$ cat src/rtl/uart_rx_param.sv
// Purpose: parametrised UART receiver (data width, parity, stop bits, oversampling) with FWFT word FIFO.
// Latency: rx_p to rx_s 2 cycles; word visible on fifo_dout_p 1 cycle after the WRITE state.
// Backpressure: none on the line; a good word arriving at a full FIFO is dropped with an overrun pulse.
module uart_rx_param #(
    parameter int DATA_BITS   = 8,
    parameter int PARITY_MODE = 0,
    parameter int STOP_BITS   = 1,
    parameter int OVERSAMPLE  = 16,
    parameter int FIFO_DEPTH  = 32,
    localparam int AW         = $clog2(FIFO_DEPTH)
) (
    input  logic                 clk210_p,
    input  logic                 reset_p,
    input  logic                 rx_p,
    input  logic                 baud_tick_p,
    input  logic                 fifo_rd_en_p,
    output logic [DATA_BITS-1:0] fifo_dout_p,
    output logic                 fifo_empty_p,
    output logic                 fifo_full_p,
    output logic [AW:0]          fifo_count_p,
    output logic                 frame_err_p,
    output logic                 parity_err_p,
    output logic                 overrun_err_p,
    output logic                 break_p,
    output logic                 rx_busy_p
);

    localparam int TW = $clog2(OVERSAMPLE);
    localparam int BW = $clog2(DATA_BITS);
    localparam logic [TW-1:0] T_MID  = TW'(OVERSAMPLE / 2 - 1);
    localparam logic [TW-1:0] T_END  = TW'(OVERSAMPLE - 1);
    localparam logic [BW-1:0] B_LAST = BW'(DATA_BITS - 1);
    localparam logic          S_LAST = 1'(STOP_BITS - 1);
    localparam logic [AW:0]   CNT_FULL = (AW + 1)'(FIFO_DEPTH);

    typedef enum logic [2:0] {
        IDLE      = 3'd0,
        START     = 3'd1,
        DATA      = 3'd2,
        PARITY    = 3'd3,
        STOP      = 3'd4,
        WRITE     = 3'd5,
        WAIT_HIGH = 3'd6
    } state_t;

    state_t                state_q, state_d;
    logic                  rx_meta_q, rx_s_q;
    logic [TW-1:0]         tick_q, tick_d;
    logic [BW-1:0]         bit_q, bit_d;
    logic [DATA_BITS-1:0]  shift_q, shift_d;
    logic                  par_bit_q, par_bit_d;
    logic                  par_err_q, par_err_d;
    logic                  stop_q, stop_d;
    logic                  fe_q, fe_d, pe_q, pe_d, ov_q, ov_d, brk_q, brk_d;
    logic                  wr_en;

    logic [DATA_BITS-1:0]  mem_q [FIFO_DEPTH];
    logic [AW-1:0]         wr_ptr_q, rd_ptr_q;
    logic [AW:0]           count_q, count_d;
    logic                  rd_fire;

    // Two-flop synchronizer for the asynchronous line; idles high out of reset.
    always_ff @(posedge clk210_p) begin
        if (reset_p) begin
            rx_meta_q <= 1'b1;
            rx_s_q    <= 1'b1;
        end else begin
            rx_meta_q <= rx_p;
            rx_s_q    <= rx_meta_q;
        end
    end

    // Frame FSM next state: tick counter restarts on every sample/state change.
    always_comb begin
        state_d   = state_q;
        tick_d    = tick_q;
        bit_d     = bit_q;
        shift_d   = shift_q;
        par_bit_d = par_bit_q;
        par_err_d = par_err_q;
        stop_d    = stop_q;
        fe_d      = 1'b0;
        pe_d      = 1'b0;
        ov_d      = 1'b0;
        brk_d     = 1'b0;
        wr_en     = 1'b0;
        case (state_q)
            IDLE: begin
                tick_d    = '0;
                par_bit_d = 1'b0;
                par_err_d = 1'b0;
                if (!rx_s_q) state_d = START;
            end
            START: begin
                if (baud_tick_p) begin
                    if (tick_q == T_MID) begin
                        tick_d = '0;
                        bit_d  = '0;
                        // A high line at mid-start is a glitch, not a frame.
                        state_d = rx_s_q ? IDLE : DATA;
                    end else begin
                        tick_d = tick_q + 1'b1;
                    end
                end
            end
            DATA: begin
                if (baud_tick_p) begin
                    if (tick_q == T_END) begin
                        tick_d  = '0;
                        shift_d = {rx_s_q, shift_q[DATA_BITS-1:1]};
                        if (bit_q == B_LAST) begin
                            stop_d  = 1'b0;
                            state_d = (PARITY_MODE != 0) ? PARITY : STOP;
                        end else begin
                            bit_d = bit_q + 1'b1;
                        end
                    end else begin
                        tick_d = tick_q + 1'b1;
                    end
                end
            end
            PARITY: begin
                if (baud_tick_p) begin
                    if (tick_q == T_END) begin
                        tick_d    = '0;
                        par_bit_d = rx_s_q;
                        par_err_d = (PARITY_MODE == 1) ? ~(^shift_q ^ rx_s_q) : (^shift_q ^ rx_s_q);
                        stop_d    = 1'b0;
                        state_d   = STOP;
                    end else begin
                        tick_d = tick_q + 1'b1;
                    end
                end
            end
            STOP: begin
                if (baud_tick_p) begin
                    if (tick_q == T_END) begin
                        tick_d = '0;
                        if (!rx_s_q) begin
                            // All-zero frame with a low stop is a break, not a framing error.
                            if ((shift_q == '0) && !par_bit_q) begin
                                brk_d = 1'b1;
                            end else begin
                                fe_d = 1'b1;
                                pe_d = par_err_q;
                            end
                            state_d = WAIT_HIGH;
                        end else if (stop_q == S_LAST) begin
                            if (par_err_q) begin
                                pe_d    = 1'b1;
                                state_d = IDLE;
                            end else begin
                                state_d = WRITE;
                            end
                        end else begin
                            stop_d = 1'b1;
                        end
                    end else begin
                        tick_d = tick_q + 1'b1;
                    end
                end
            end
            WRITE: begin
                state_d = IDLE;
                // A same-cycle pop frees a slot, so a full FIFO can still accept.
                if (!fifo_full_p || fifo_rd_en_p) wr_en = 1'b1;
                else                              ov_d  = 1'b1;
            end
            WAIT_HIGH: begin
                tick_d = '0;
                if (rx_s_q) state_d = IDLE;
            end
            default: state_d = IDLE;
        endcase
    end

    // Frame FSM state and registered one-cycle status pulses.
    always_ff @(posedge clk210_p) begin
        if (reset_p) begin
            state_q   <= IDLE;
            tick_q    <= '0;
            bit_q     <= '0;
            shift_q   <= '0;
            par_bit_q <= 1'b0;
            par_err_q <= 1'b0;
            stop_q    <= 1'b0;
            fe_q      <= 1'b0;
            pe_q      <= 1'b0;
            ov_q      <= 1'b0;
            brk_q     <= 1'b0;
        end else begin
            state_q   <= state_d;
            tick_q    <= tick_d;
            bit_q     <= bit_d;
            shift_q   <= shift_d;
            par_bit_q <= par_bit_d;
            par_err_q <= par_err_d;
            stop_q    <= stop_d;
            fe_q      <= fe_d;
            pe_q      <= pe_d;
            ov_q      <= ov_d;
            brk_q     <= brk_d;
        end
    end

    assign rd_fire = fifo_rd_en_p && !fifo_empty_p;

    // Occupancy next value; simultaneous push and pop leave it unchanged.
    always_comb begin
        count_d = count_q;
        case ({wr_en, rd_fire})
            2'b10:   count_d = count_q + 1'b1;
            2'b01:   count_d = count_q - 1'b1;
            default: count_d = count_q;
        endcase
    end

    // FIFO pointers and count; pointers wrap naturally at FIFO_DEPTH.
    always_ff @(posedge clk210_p) begin
        if (reset_p) begin
            wr_ptr_q <= '0;
            rd_ptr_q <= '0;
            count_q  <= '0;
        end else begin
            if (wr_en)   wr_ptr_q <= wr_ptr_q + 1'b1;
            if (rd_fire) rd_ptr_q <= rd_ptr_q + 1'b1;
            count_q <= count_d;
        end
    end

    // FIFO storage; contents need no reset because the count gates visibility.
    always_ff @(posedge clk210_p) begin
        if (wr_en) mem_q[wr_ptr_q] <= shift_q;
    end

    assign fifo_empty_p  = (count_q == '0);
    assign fifo_full_p   = (count_q == CNT_FULL);
    assign fifo_count_p  = count_q;
    assign fifo_dout_p   = fifo_empty_p ? '0 : mem_q[rd_ptr_q];
    assign frame_err_p   = fe_q;
    assign parity_err_p  = pe_q;
    assign overrun_err_p = ov_q;
    assign break_p       = brk_q;
    assign rx_busy_p     = (state_q != IDLE);

endmodule

$ cat config.mk
export PLATFORM = asap7
export DESIGN_NAME = uart_rx_param
export DESIGN_NICKNAME = d
export VERILOG_FILES = /design/src/rtl/uart_rx_param.sv
export SDC_FILE = /design/constraint.sdc
export NUM_CORES = 1
export LEC_CHECK = 0
export BUFFER_PORTS_ARGS = -buffer_cell BUFx2_ASAP7_75t_R
export CORE_ASPECT_RATIO = 0.9
export CORE_MARGIN = 2
export CORE_UTILIZATION = 38
export CORNER = WC
export CTS_CLUSTER_DIAMETER = 15
export DETAILED_ROUTE_END_ITERATION = 16
export PLACE_DENSITY = 0.59
export REMOVE_ABC_BUFFERS = 1
export SETUP_SLACK_MARGIN = 30.0
export SYNTH_ARGS = -nofsm -noshare
export SYNTH_HDL_FRONTEND = slang
export SYNTH_SLANG_ARGS = --single-unit
$ cat constraint.sdc
# times in ps, capacitances in fF
create_clock -name clk210_p -period 570 [get_ports clk210_p]
set_input_delay 28.5 -clock clk210_p [delete_from_list [all_inputs] [get_ports clk210_p]]
set_output_delay 28.5 -clock clk210_p [all_outputs]
set_load 5 [all_outputs]
==> results.md, run 1 <==
* Status: finished, violations left
* Violated checks: negative setup slack
* Cell with the most instances after synthesis: DFFHQNx1
* Rel. slew slack at 0.1790
* Ys Warns at 1
* Setup violators final at 8
* Number of synthesized register bits at 303
* Cell Pwr Density at 6196 mW/mm^2
* Placed cell area at 221.0 sq um
* Post-synth ARST share at 0
* Largest net degree at the start of global routing at 44
* Clk buf depth at 3
* Synth Instances at 1752
* IO Pins at 26
* Average wire per standard cell at 2.478 um
* DR DRC count at 0
* Fin Clk Skew at 12.52 ps
* CP Cell Sequence: BUFx12f > BUFx12f > BUFx4f > NAND2x1 > OA211x2 > OR3x1 > AO21x1 > AND4x1 > BUFx3
* Worst hold stages at 6
* Setup ws final at -69.13 ps
* Multi-input logic area at 110.8 sq um
* Initial DRC Count at 397
* Starting density of the core at 0.3878
* Maximum VDD drop at 2605 uV
* Fraction of final layout cells sized beyond drive strength 1 at 0.3123
* Die area at 785.1 sq um
* Finished Layout Cells at 1953
* Synth cell types at 37
* Initial DRT Pass Iterations at 3
* Crit end category: output port
* Vias in the first global route at 13008
* Core area at 565.1 sq um
* Synth Area per Inst at 0.1251 sq um
* Min-Delay Startpoint: fifo_rd_en_p
* Sw Ratio at 0.3084
* Worst-Skew Late Latency at 127 ps
* N_diodes at 0
* Slowest CP cell: DFFHQNx3
* CP Launch Type: flop
* Gr usage total at 0.07151
* Seq pwr share at 0.386
* Most used cell, CP: BUFx12f
* CTS Root Cell: BUFx8
* Die Y-Extent at 26.78 um
* H-Tree Depth at 1
* Detailed placement HPWL at 3.215 mm
* Die width at 29.31 um
* Combinational share of power at 0.363
* Slew Limit Fails at 0
* Clk pwr share at 0.251
* Top_reg_cell synth: DFFHQNx1
* I/O Buffers at 25
* Remaining antenna violation count at 0
* Grt ovf at 0
* Clock transition at path regs at 23 ps
* Max cap viols at 0
* Fill count at 2706
* Hold EP: overrun_err_p$_SDFF_PP0_
* R2r worst-path depth at 7
* Register area at 88.50 sq um
* Least-Margin Pin Slew at 262.7 ps
* Req. time, crit path at 542 ps
* Synth Cell Area at 219.2 sq um
* Vias per inst at 7.768
* WS Path Type: reg -> out
* GP Congestion at 0.5512
* HP Class: in -> reg
* Flop2flop setup slack at 46 ps
* Cell Int Power at 0.9884 mW
* NetSw at 0.4421 mW
* Design Power at 1.434 mW
* Final nets at 1740
* Worst-path fanout max at 13
* Arrival @ worst endpoint at 611 ps
* TritonCTS sink count at 303
* TritonCTS buffer count at 18
* Vias at 15171
* P_leak at 3139 nW
* Fin. Hold Viols at 0
* Tcrit/Tclk final at 1.121
* First-pass GRT wire length at 7.265 mm
* Cell taking the most area after synthesis: DFFHQNx1
* Row count at 83
* CTS tree: built
* RSZ-0062 raised after global routing: yes
* Area contributors post-synth: DFFHQNx1 (40%), NAND2x1 (11%), OA211x2 (7.6%), OA21x2 (7.3%), AOI21x1 (6.6%)
* Setup TNS at -502.9 ps
* Achievable Freq at 1.565 GHz
* Top cells by count, synth: DFFHQNx1 (303), NAND2x1 (270), INVx1 (176)
* Register area share after synthesis at 0.4032
* Synth top area share at 0.4032
* Min cycle time layout at 639.1 ps
* Total Wirelength at 4.839 mm
* Final Cell Area at 231.4 sq um
* Crit path largest cell delay at 134 ps
* Layout Area Growth over Synthesis at 5.588%
* RR Startpoint: fifo_count_p[1]$_SDFFE_PP0P_
* Share of the core filled with cells at 0.4095
* Reg-to-reg endpoint: mem_q[0][0]$_DFFE_PP_
* Placed Cells at 1900
## repair_timing
item | CTS | global route
endpoints found under the setup margin | 8 | 48
pin swaps | 4 | 8
hold endpoints to repair | 7 | 0
hold buffers | 14 | 0
resized for setup | 33 | 12
gates cloned | 2 | 1
setup buffers | 5 | 0
## layout by cell type (no fill, tap or decap), types with 4 or more instances in the layout
cell        n
DFFHQNx1  294
NAND2x1   269
INVx1     174
OA21x2    156
OA211x2   142
AND3x1    131
AOI21x1   124
OR3x1     104
BUFx2      85
AO21x1     50
AND2x2     43
AND4x1     18
NOR2x1     16
BUFx16f    16
XNOR2x2    14
BUFx3      14
OR2x2      13
BUFx12f    10
DFFHQNx2    8
BUFx4f      7
BUFx6f      7
OR4x1       6
XOR2x2      4
OAI21x1     4
## worst max-delay path by stage
stage / startpoint / depth (start not counted) / endpoint
after detailed placement: state_q[0]$_SDFFE_PP0P_ / 7 / mem_q[16][6]$_DFFE_PP_
after global routing: flop / 9 / fifo_dout_p[3]
after CTS: flop / 9 / fifo_dout_p[5]
final: flop / 9 / fifo_dout_p[3]
after global placement: state_q[0]$_SDFFE_PP0P_ / 7 / mem_q[16][6]$_DFFE_PP_
after floorplan: flop / 5 / fifo_dout_p[3]
## state kept, by name, indices dropped and copies added, names as in the netlist, named ones only
signal and cells:
rx_meta_q 1, state_q 3, break_p 1, rx_s_q 1
overrun_err_p 1, shift_q 8, tick_q 4, wr_ptr_q 5
frame_err_p 1, par_err_q 1, par_bit_q 1, fifo_count_p 6
parity_err_p 1, bit_q 3, rd_ptr_q 5, mem_q 256
## per-layer routing
layer	routed length, um	vias to the layer above	global-route usage
M5	61	0	0.006978
M4	356	47	0.01256
M7	0	-	0
M6	0	0	0
M1	-	5832	-
M3	2207	683	0.1361
M2	2215	8609	0.1911
## kinds of logic (layout without fill, tap and decap cells)
logic type | after synthesis | in the layout | synth area share
XOR/XNOR | 19 | 19 | 0.01397
AND/OR/NAND/NOR | 617 | 617 | 0.2508
adder cells (fa/ha/maj) | 1 | 1 | 0.0009314
flip-flops | 303 | 303 | 0.4032
AO/OA/AOI/OAI | 480 | 480 | 0.2389
buffers and inverters | 332 | 325 | 0.09221
## critical path: cells and delay by family (launching register included)
kind	cells	cell delay [ps]
buf+inv	4	159
simple gates	3	99
compound gates	2	87
flops	1	134
## metrics by stage
| stage | worst slack (ps) | hold slack [ps] |
|---|---|---|
| 4_1_cts | -74.94 | 8.182 |
| 2_1_floorplan | -1215 | 19.82 |
| 3_5_place_dp | 44.33 | 64.88 |
| 3_3_place_gp | 44.43 | 64.51 |
| 6_report | -69.13 | 15.07 |
| 5_1_grt | -82.77 | 12.73 |
## power by group through the flow
stage,Sequential [mW],Clock (mW),Combinational [mW]
2_1_floorplan,0.606,0,0.381
3_3_place_gp,0.569,0,0.491
3_5_place_dp,0.569,0,0.492
4_1_cts,0.553,0.364,0.513
5_1_grt,0.554,0.378,0.543
6_report,0.553,0.361,0.520
## area by class of cell
type | instances | area share
Timing Repair Buffer | 117 | 0.04921
Clock buffer | 29 | 0.02892
Sequential cell | 303 | 0.3825
Tap cell | 208 | 0.02621
Multi-Input combinational cell | 1117 | 0.4787
Clock inverter | 2 | 0.0008191
Inverter | 177 | 0.03371
Power figures use the tool's default switching activity.
==> inputs of run 2 (changes only) <==
--- a/config.mk
+++ b/config.mk
@@ -14,7 +14,7 @@
 export DETAILED_ROUTE_END_ITERATION = 16
 export PLACE_DENSITY = 0.59
 export REMOVE_ABC_BUFFERS = 1
-export SETUP_SLACK_MARGIN = 30.0
+export SETUP_SLACK_MARGIN = 20.0
 export SYNTH_ARGS = -nofsm -noshare
 export SYNTH_HDL_FRONTEND = slang
 export SYNTH_SLANG_ARGS = --single-unit
==> constraint.sdc (replaced) <==
# times in ps, capacitances in fF
create_clock -name clk210_p -period 570 [get_ports clk210_p]
set_input_delay 0 -clock clk210_p [delete_from_list [all_inputs] [get_ports clk210_p]]
set_output_delay 0 -clock clk210_p [all_outputs]
set_load 5 [all_outputs]
==> run 2 against run 1 <==
  * Sequential share of layout area shrank 0.18 points
  * The run still ends with negative setup slack unresolved
  * Sequential power hardly changed
  * Global-route usage grew 0.063 points
  * Die area did not move
  * Clock power rose by 6.1%
  * Maximum frequency increased by 6.4%
  * Worst hold slack got worse by 7.0 ps
  * Non-clock buffer count is 5 higher
==> results.md, run 2 (synthesis gave the netlist of run 1 again) <==
* Vias per inst at 7.660
* First-pass GRT wire length at 7.330 mm
* Clock transition at path regs at 22 ps
* TritonCTS sink count at 303
* Initial DRT Pass Iterations at 4
* Seq pwr share at 0.380
* Gr usage total at 0.07214
* Worst-path fanout max at 15
* Crit path largest cell delay at 119 ps
* Fin. Hold Viols at 0
* Fraction of final layout cells sized beyond drive strength 1 at 0.3156
* Max cap viols at 0
* Arrival @ worst endpoint at 601 ps
* Initial DRC Count at 341
* Remaining antenna violation count at 0
* DR DRC count at 0
* N_diodes at 0
* Die Y-Extent at 26.78 um
* Average wire per standard cell at 2.459 um
* Setup violators final at 8
* IO Pins at 26
* Fin Clk Skew at 11.29 ps
* Core area at 565.1 sq um
* RSZ-0062 raised after global routing: yes
* Die width at 29.31 um
* Combinational share of power at 0.357
* CTS Root Cell: BUFx8
* Placed Cells at 1904
* Detailed placement HPWL at 3.263 mm
* Grt ovf at 0
* Max reg flops at 256
* Most frequent cells in the layout: DFFHQNx1 (294), NAND2x1 (270), INVx1 (174), OA21x2 (156), OA211x2 (142)
* HP Class: in -> reg
* Final nets at 1746
* Req. time, crit path at 570 ps
* Slowest CP cell: DFFHQNx3
* Vias in the first global route at 13175
* Min cycle time layout at 600.6 ps
* CP Cell Sequence: BUFx6f > BUFx12f > NAND2x1 > OA211x2 > OR3x1 > AND3x2 > OR3x1 > AND4x1 > BUFx3
* Crit end category: output port
* CTS tree: built
* Clk buf depth at 3
* Layout Area Growth over Synthesis at 6.088%
* Status: finished, violations left
* Most used cell, CP: OR3x1
* Design Power at 1.454 mW
* Largest net degree at the start of global routing at 40
* P_leak at 3159 nW
* Fill count at 2806
* Starting density of the core at 0.3878
* Dpl ws at 43.01 ps
* Tcrit/Tclk final at 1.054
* GP Congestion at 0.5538
* Achievable Freq at 1.665 GHz
* Sw Ratio at 0.3066
* Cell Int Power at 1.005 mW
* Maximum VDD drop at 2254 uV
* Finished Layout Cells at 1960
* Violated checks: negative setup slack
* Setup TNS at -198.0 ps
* Clk pwr share at 0.264
* Total Wirelength at 4.820 mm
* Cell Pwr Density at 6254 mW/mm^2
* CP Launch Type: flop
* TritonCTS buffer count at 19
* Most common cell after layout, fill and taps aside: DFFHQNx1
* WS Path Type: reg -> out
* Least-Margin Pin Slew at 204.9 ps
* Biggest register: mem_q
* I/O Buffers at 25
* Worst-Skew Late Latency at 125 ps
* H-Tree Depth at 1
* Slew Limit Fails at 0
* Setup ws final at -30.64 ps
* NetSw at 0.4458 mW
* Row count at 83
* Rel. slew slack at 0.3597
* Vias at 15013
* Die area at 785.1 sq um
run 2: cell count changes in the layout (fill, tap and decap cells not counted), sizes merged:
cell and delta:
CKINVDC +1, INV -1, BUF +7
run 2: worst max-delay path, delay by kind of cell, from the launching register on:
| kind | cells | cell delay [ps] |
|---|---|---|
| DFF | 1 | 119 |
| buffers and inverters | 3 | 124 |
| AOI/OAI and AO/OA | 1 | 42 |
| and+or+nand+nor | 5 | 184 |
run 2: routing by layer:
layer | wire length (um) | vias to the layer above | part of all wire | track usage
M1 | - | 5845 | - | -
M4 | 345 | 42 | 0.072 | 0.01436
M5 | 54 | 0 | 0.011 | 0.006469
M2 | 2132 | 8468 | 0.44 | 0.1828
M7 | 0 | - | 0 | 0
M6 | 0 | 0 | 0 | 0
M3 | 2287 | 658 | 0.47 | 0.1448
run 2: per-stage QoR:
step	area, sq um	utilization	hold WS [ps]
6_report	232.5	0.4114	8.099
5_1_grt	232.5	0.4114	7.372
4_1_cts	232.4	0.4112	3.095
3_5_place_dp	221.1	0.3912	38.23
3_3_place_gp	221.1	0.3912	36.24
2_1_floorplan	206.7	-	-8.678
run 2: power by group through the flow:
stage | registers, mW | logic, mW | clock network, mW
finish | 0.552 | 0.518 | 0.383
global route | 0.554 | 0.542 | 0.399
CTS | 0.553 | 0.520 | 0.387
detailed placement | 0.571 | 0.489 | 0
global placement | 0.571 | 0.488 | 0
floorplan | 0.606 | 0.381 | 0
run 2: area by class of cell:
| type | instances | area (sq um) | area share |
|---|---|---|---|
| Multi-Input combinational cell | 1117 | 110.7 | 0.4761 |
| Sequential cell | 303 | 88.50 | 0.3807 |
| Timing Repair Buffer | 122 | 11.63 | 0.05004 |
| Inverter | 177 | 7.829 | 0.03368 |
| Clock buffer | 31 | 7.290 | 0.03136 |
| Tap cell | 208 | 6.065 | 0.02609 |
| Clock inverter | 2 | 0.4811 | 0.002069 |
run 2: worst paths after layout:
check / endpoint / slack, ps / from / cells past startpoint
worst max register to register: mem_q[29][3]$_DFFE_PP_ / 45 / fifo_count_p[1]$_SDFFE_PP0P_ / 6
worst min-delay path: overrun_err_p$_SDFF_PP0_ / 8 / fifo_rd_en_p / 7
worst max-delay path: fifo_dout_p[3] / -31 / flop / 9
worst min register to register: rx_s_q$_SDFF_PP1_ / 68 / rx_meta_q$_SDFF_PP1_ / 1
run 2: timing repair:
| item | 4_1_cts | 5_1_grt |
|---|---|---|
| setup buffers | 4 | 0 |
| hold endpoints to repair | 17 | 0 |
| gates resized for setup | 56 | 2 |
| pin swaps | 7 | 0 |
| hold buffers | 18 | 0 |
| cloned | 0 | 1 |
| setup endpoints to repair | 8 | 8 |
==> inputs of run 3 (changes only) <==
--- a/config.mk
+++ b/config.mk
@@ -5,6 +5,7 @@
 export SDC_FILE = /design/constraint.sdc
 export NUM_CORES = 1
 export LEC_CHECK = 0
+export ABC_AREA = 1
 export BUFFER_PORTS_ARGS = -buffer_cell BUFx2_ASAP7_75t_R
 export CORE_ASPECT_RATIO = 0.9
 export CORE_MARGIN = 2
@@ -15,6 +16,7 @@
 export PLACE_DENSITY = 0.59
 export REMOVE_ABC_BUFFERS = 1
 export SETUP_SLACK_MARGIN = 20.0
+export SLEW_MARGIN = 10
 export SYNTH_ARGS = -nofsm -noshare
 export SYNTH_HDL_FRONTEND = slang
 export SYNTH_SLANG_ARGS = --single-unit
==> constraint.sdc (replaced) <==
# times in ps, capacitances in fF
create_clock -name clk210_p -period 695 [get_ports clk210_p]
set_input_delay 0 -clock clk210_p [delete_from_list [all_inputs] [get_ports clk210_p]]
set_output_delay 0 -clock clk210_p [all_outputs]
set_load 5 [all_outputs]
==> run 3 against run 2 <==
  * Worst hold slack improved by 1.8 ps
  * Via count barely moved
  * Largest cell class unchanged
  * Power fell by 27%
  * Clock-buffer cell count shrank 2
  * Worst setup slack improved by 63 ps
  * The run now ends clean
  * Clock skew up 0.62 ps
  * First-iteration DRC count shrank 15%
==> results.md, run 3 <==
* DR DRC count at 0
* Area contributors post-synth: DFFHQNx1 (39%), AO21x1 (20%), OAI21x1 (15%), BUFx2 (3.8%), BUFx12f (3.4%)
* Top cells by count, synth: AO21x1 (515), DFFHQNx1 (303), OAI21x1 (292)
* Min cycle time layout at 662.8 ps
* Detailed placement HPWL at 3.057 mm
* Min-Delay Startpoint: fifo_rd_en_p
* Routed length on M4 at 374 um
* Setup TNS at 0 ps
* TritonCTS buffer count at 19
* Fraction of final layout cells sized beyond drive strength 1 at 0.1809
* WL M3 at 2.268 mm
* Slew Limit Fails at 0
* Clk buf depth at 3
* Setup ws final at 32.21 ps
* Worst-path fanout max at 89
* Number of synthesized register bits at 303
* Crit end category: output port
* Synth Instances at 1673
* Vias per inst at 8.180
* Ys Warns at 1
* Remaining antenna violation count at 0
* Most frequent cells in the layout: AO21x1 (515), OAI21x1 (292), DFFHQNx1 (292), NAND2x1 (72), OA21x2 (67)
* Max Used Layer: M5
* First-pass GRT wire length at 7.452 mm
* TritonCTS sink count at 303
* Wl on M2 at 2.198 mm
* Cell taking the most area after synthesis: DFFHQNx1
* CTS Root Cell: BUFx8
* Layout Area Growth over Synthesis at 1.611%
* N_diodes at 0
* Grt ovf at 0
* Largest net degree at the start of global routing at 90
* Row count at 84
* HP Class: in -> reg
* Gr usage total at 0.07152
* Cell Pwr Density at 4637 mW/mm^2
* Total Wirelength at 4.908 mm
* Achievable Freq at 1.509 GHz
* Max reg flops at 256
* Status: finished, final reports clean
* Biggest register: mem_q
* R2r worst-path depth at 10
* Fin. Hold Viols at 0
* Die area at 801.3 sq um
* Cell with the most instances after synthesis: AO21x1
* Rel. slew slack at 0.1496
* Initial DRT Pass Iterations at 4
* Post-synth ARST share at 0
* Max cap viols at 0
* Dpl ws at 76.99 ps
* Worst-Skew Late Latency at 126 ps
* Die Y-Extent at 27.06 um
* P_leak at 2951 nW
* Final nets at 1620
* Vias at 15019
* Starting density of the core at 0.3875
* Clock transition at path regs at 25 ps
* Flop2flop setup slack at 61 ps
* Synth Cell Area at 224.5 sq um
* IO Pins at 26
* Synth top area share at 0.3936
* GP Congestion at 0.5564
* Core area at 579.3 sq um
* Setup violators final at 0
* Vias in the first global route at 13157
* Least-Margin Pin Slew at 272.1 ps
* Arrival @ worst endpoint at 663 ps
* Fin Clk Skew at 11.91 ps
* Worst hold stages at 6
* Initial DRC Count at 290
* Synth Area per Inst at 0.1342 sq um
* Maximum VDD drop at 3192 uV
* Die width at 29.62 um
* Tcrit/Tclk final at 0.9537
* CTS tree: built
* RR Startpoint: fifo_count_p[2]$_SDFFE_PP0P_
* RSZ-0062 raised after global routing: yes
* Synth cell types at 32
* Register area share after synthesis at 0.3936
* Average wire per standard cell at 2.673 um
* Req. time, crit path at 695 ps
* Most common cell after layout, fill and taps aside: AO21x1
* Reg-to-reg endpoint: mem_q[19][4]$_DFFE_PP_
* I/O Buffers at 25
* CP Launch Type: flop
* Top_reg_cell synth: DFFHQNx1
* H-Tree Depth at 1
* WS Path Type: reg -> out
==> run 3: where the power goes <==
group / switching, mW / internal (mW)
Combinational: 0.191 / 0.130
Sequential: 0.00945 / 0.419
Clock: 0.146 / 0.159
==> run 3: kinds of logic after synthesis <==
logic type	count (synthesis)	share of synthesized area
compound gates	913	0.4059
xor+xnor	15	0.01072
fa+ha+maj	1	0.0009094
buf+inv	213	0.08665
flops	303	0.3936
simple gates	228	0.1022
==> run 3: final cells by class <==
| class | count | area (sq um) |
|---|---|---|
| clock buffers | 29 | 6.780 |
| clock inverters | 3 | 0.7436 |
| fillers | 2767 | 351.2 |
| inverters | 62 | 3.135 |
| multi-input cells | 1157 | 116.7 |
| flip-flops and latches | 303 | 88.57 |
| well taps | 211 | 6.153 |
| repair buffers | 71 | 6.036 |
==> run 3: worst max-delay path by stage <==
stage / startpoint / end / slack, ps
floorplan: flop / fifo_dout_p[0] / -831
finish: flop / fifo_dout_p[4] / 32
detailed placement: fifo_count_p[2]$_SDFFE_PP0P_ / mem_q[19][4]$_DFFE_PP_ / 77
global placement: fifo_count_p[1]$_SDFFE_PP0P_ / mem_q[19][4]$_DFFE_PP_ / 91
global route: flop / fifo_dout_p[7] / 8
CTS: flop / fifo_dout_p[2] / 23
==> run 3: what timing repair did <==
item                                    CTS  global route
endpoints found under the setup margin    0             8
setup buffers                             0             0
resized for setup                         0            11
hold buffers                             17             0
endpoints found under the hold margin    27             0
==> run 3: metrics by stage <==
| step | hold slack, ps | util | area [sq um] | cells | total power [mW] |
|---|---|---|---|---|---|
| CTS | 4.368 | 0.3930 | 227.7 | 1836 | 1.060 |
| finish | 9.864 | 0.3937 | 228.1 | 1836 | 1.058 |
| global route | 5.700 | 0.3937 | 228.1 | 1836 | 1.088 |
| detailed placement | 42.12 | 0.3779 | 218.9 | 1787 | 0.7638 |
| global placement | 42.05 | 0.3779 | 218.9 | 1787 | 0.7624 |
| floorplan | -8.678 | - | 207.8 | 1522 | 0.6989 |
==> run 3: per-layer routing <==
layer | global-route usage | up-vias
M2 | 0.1919 | 8604
M7 | 0 | -
M4 | 0.01345 | 54
M6 | 0 | 0
M1 | - | 5683
M3 | 0.1346 | 678
M5 | 0.007336 | 0
==> run 3: worst max-delay path: stages (launching register included) <==
cell and delay [ps]:
DFFHQNx3 136, BUFx12f 54, AO21x1 56, AO21x1 39
NAND2x1 31, OA21x2 38, OA21x2 34, OAI21x1 18
AOI21x1 29, BUFx2 52
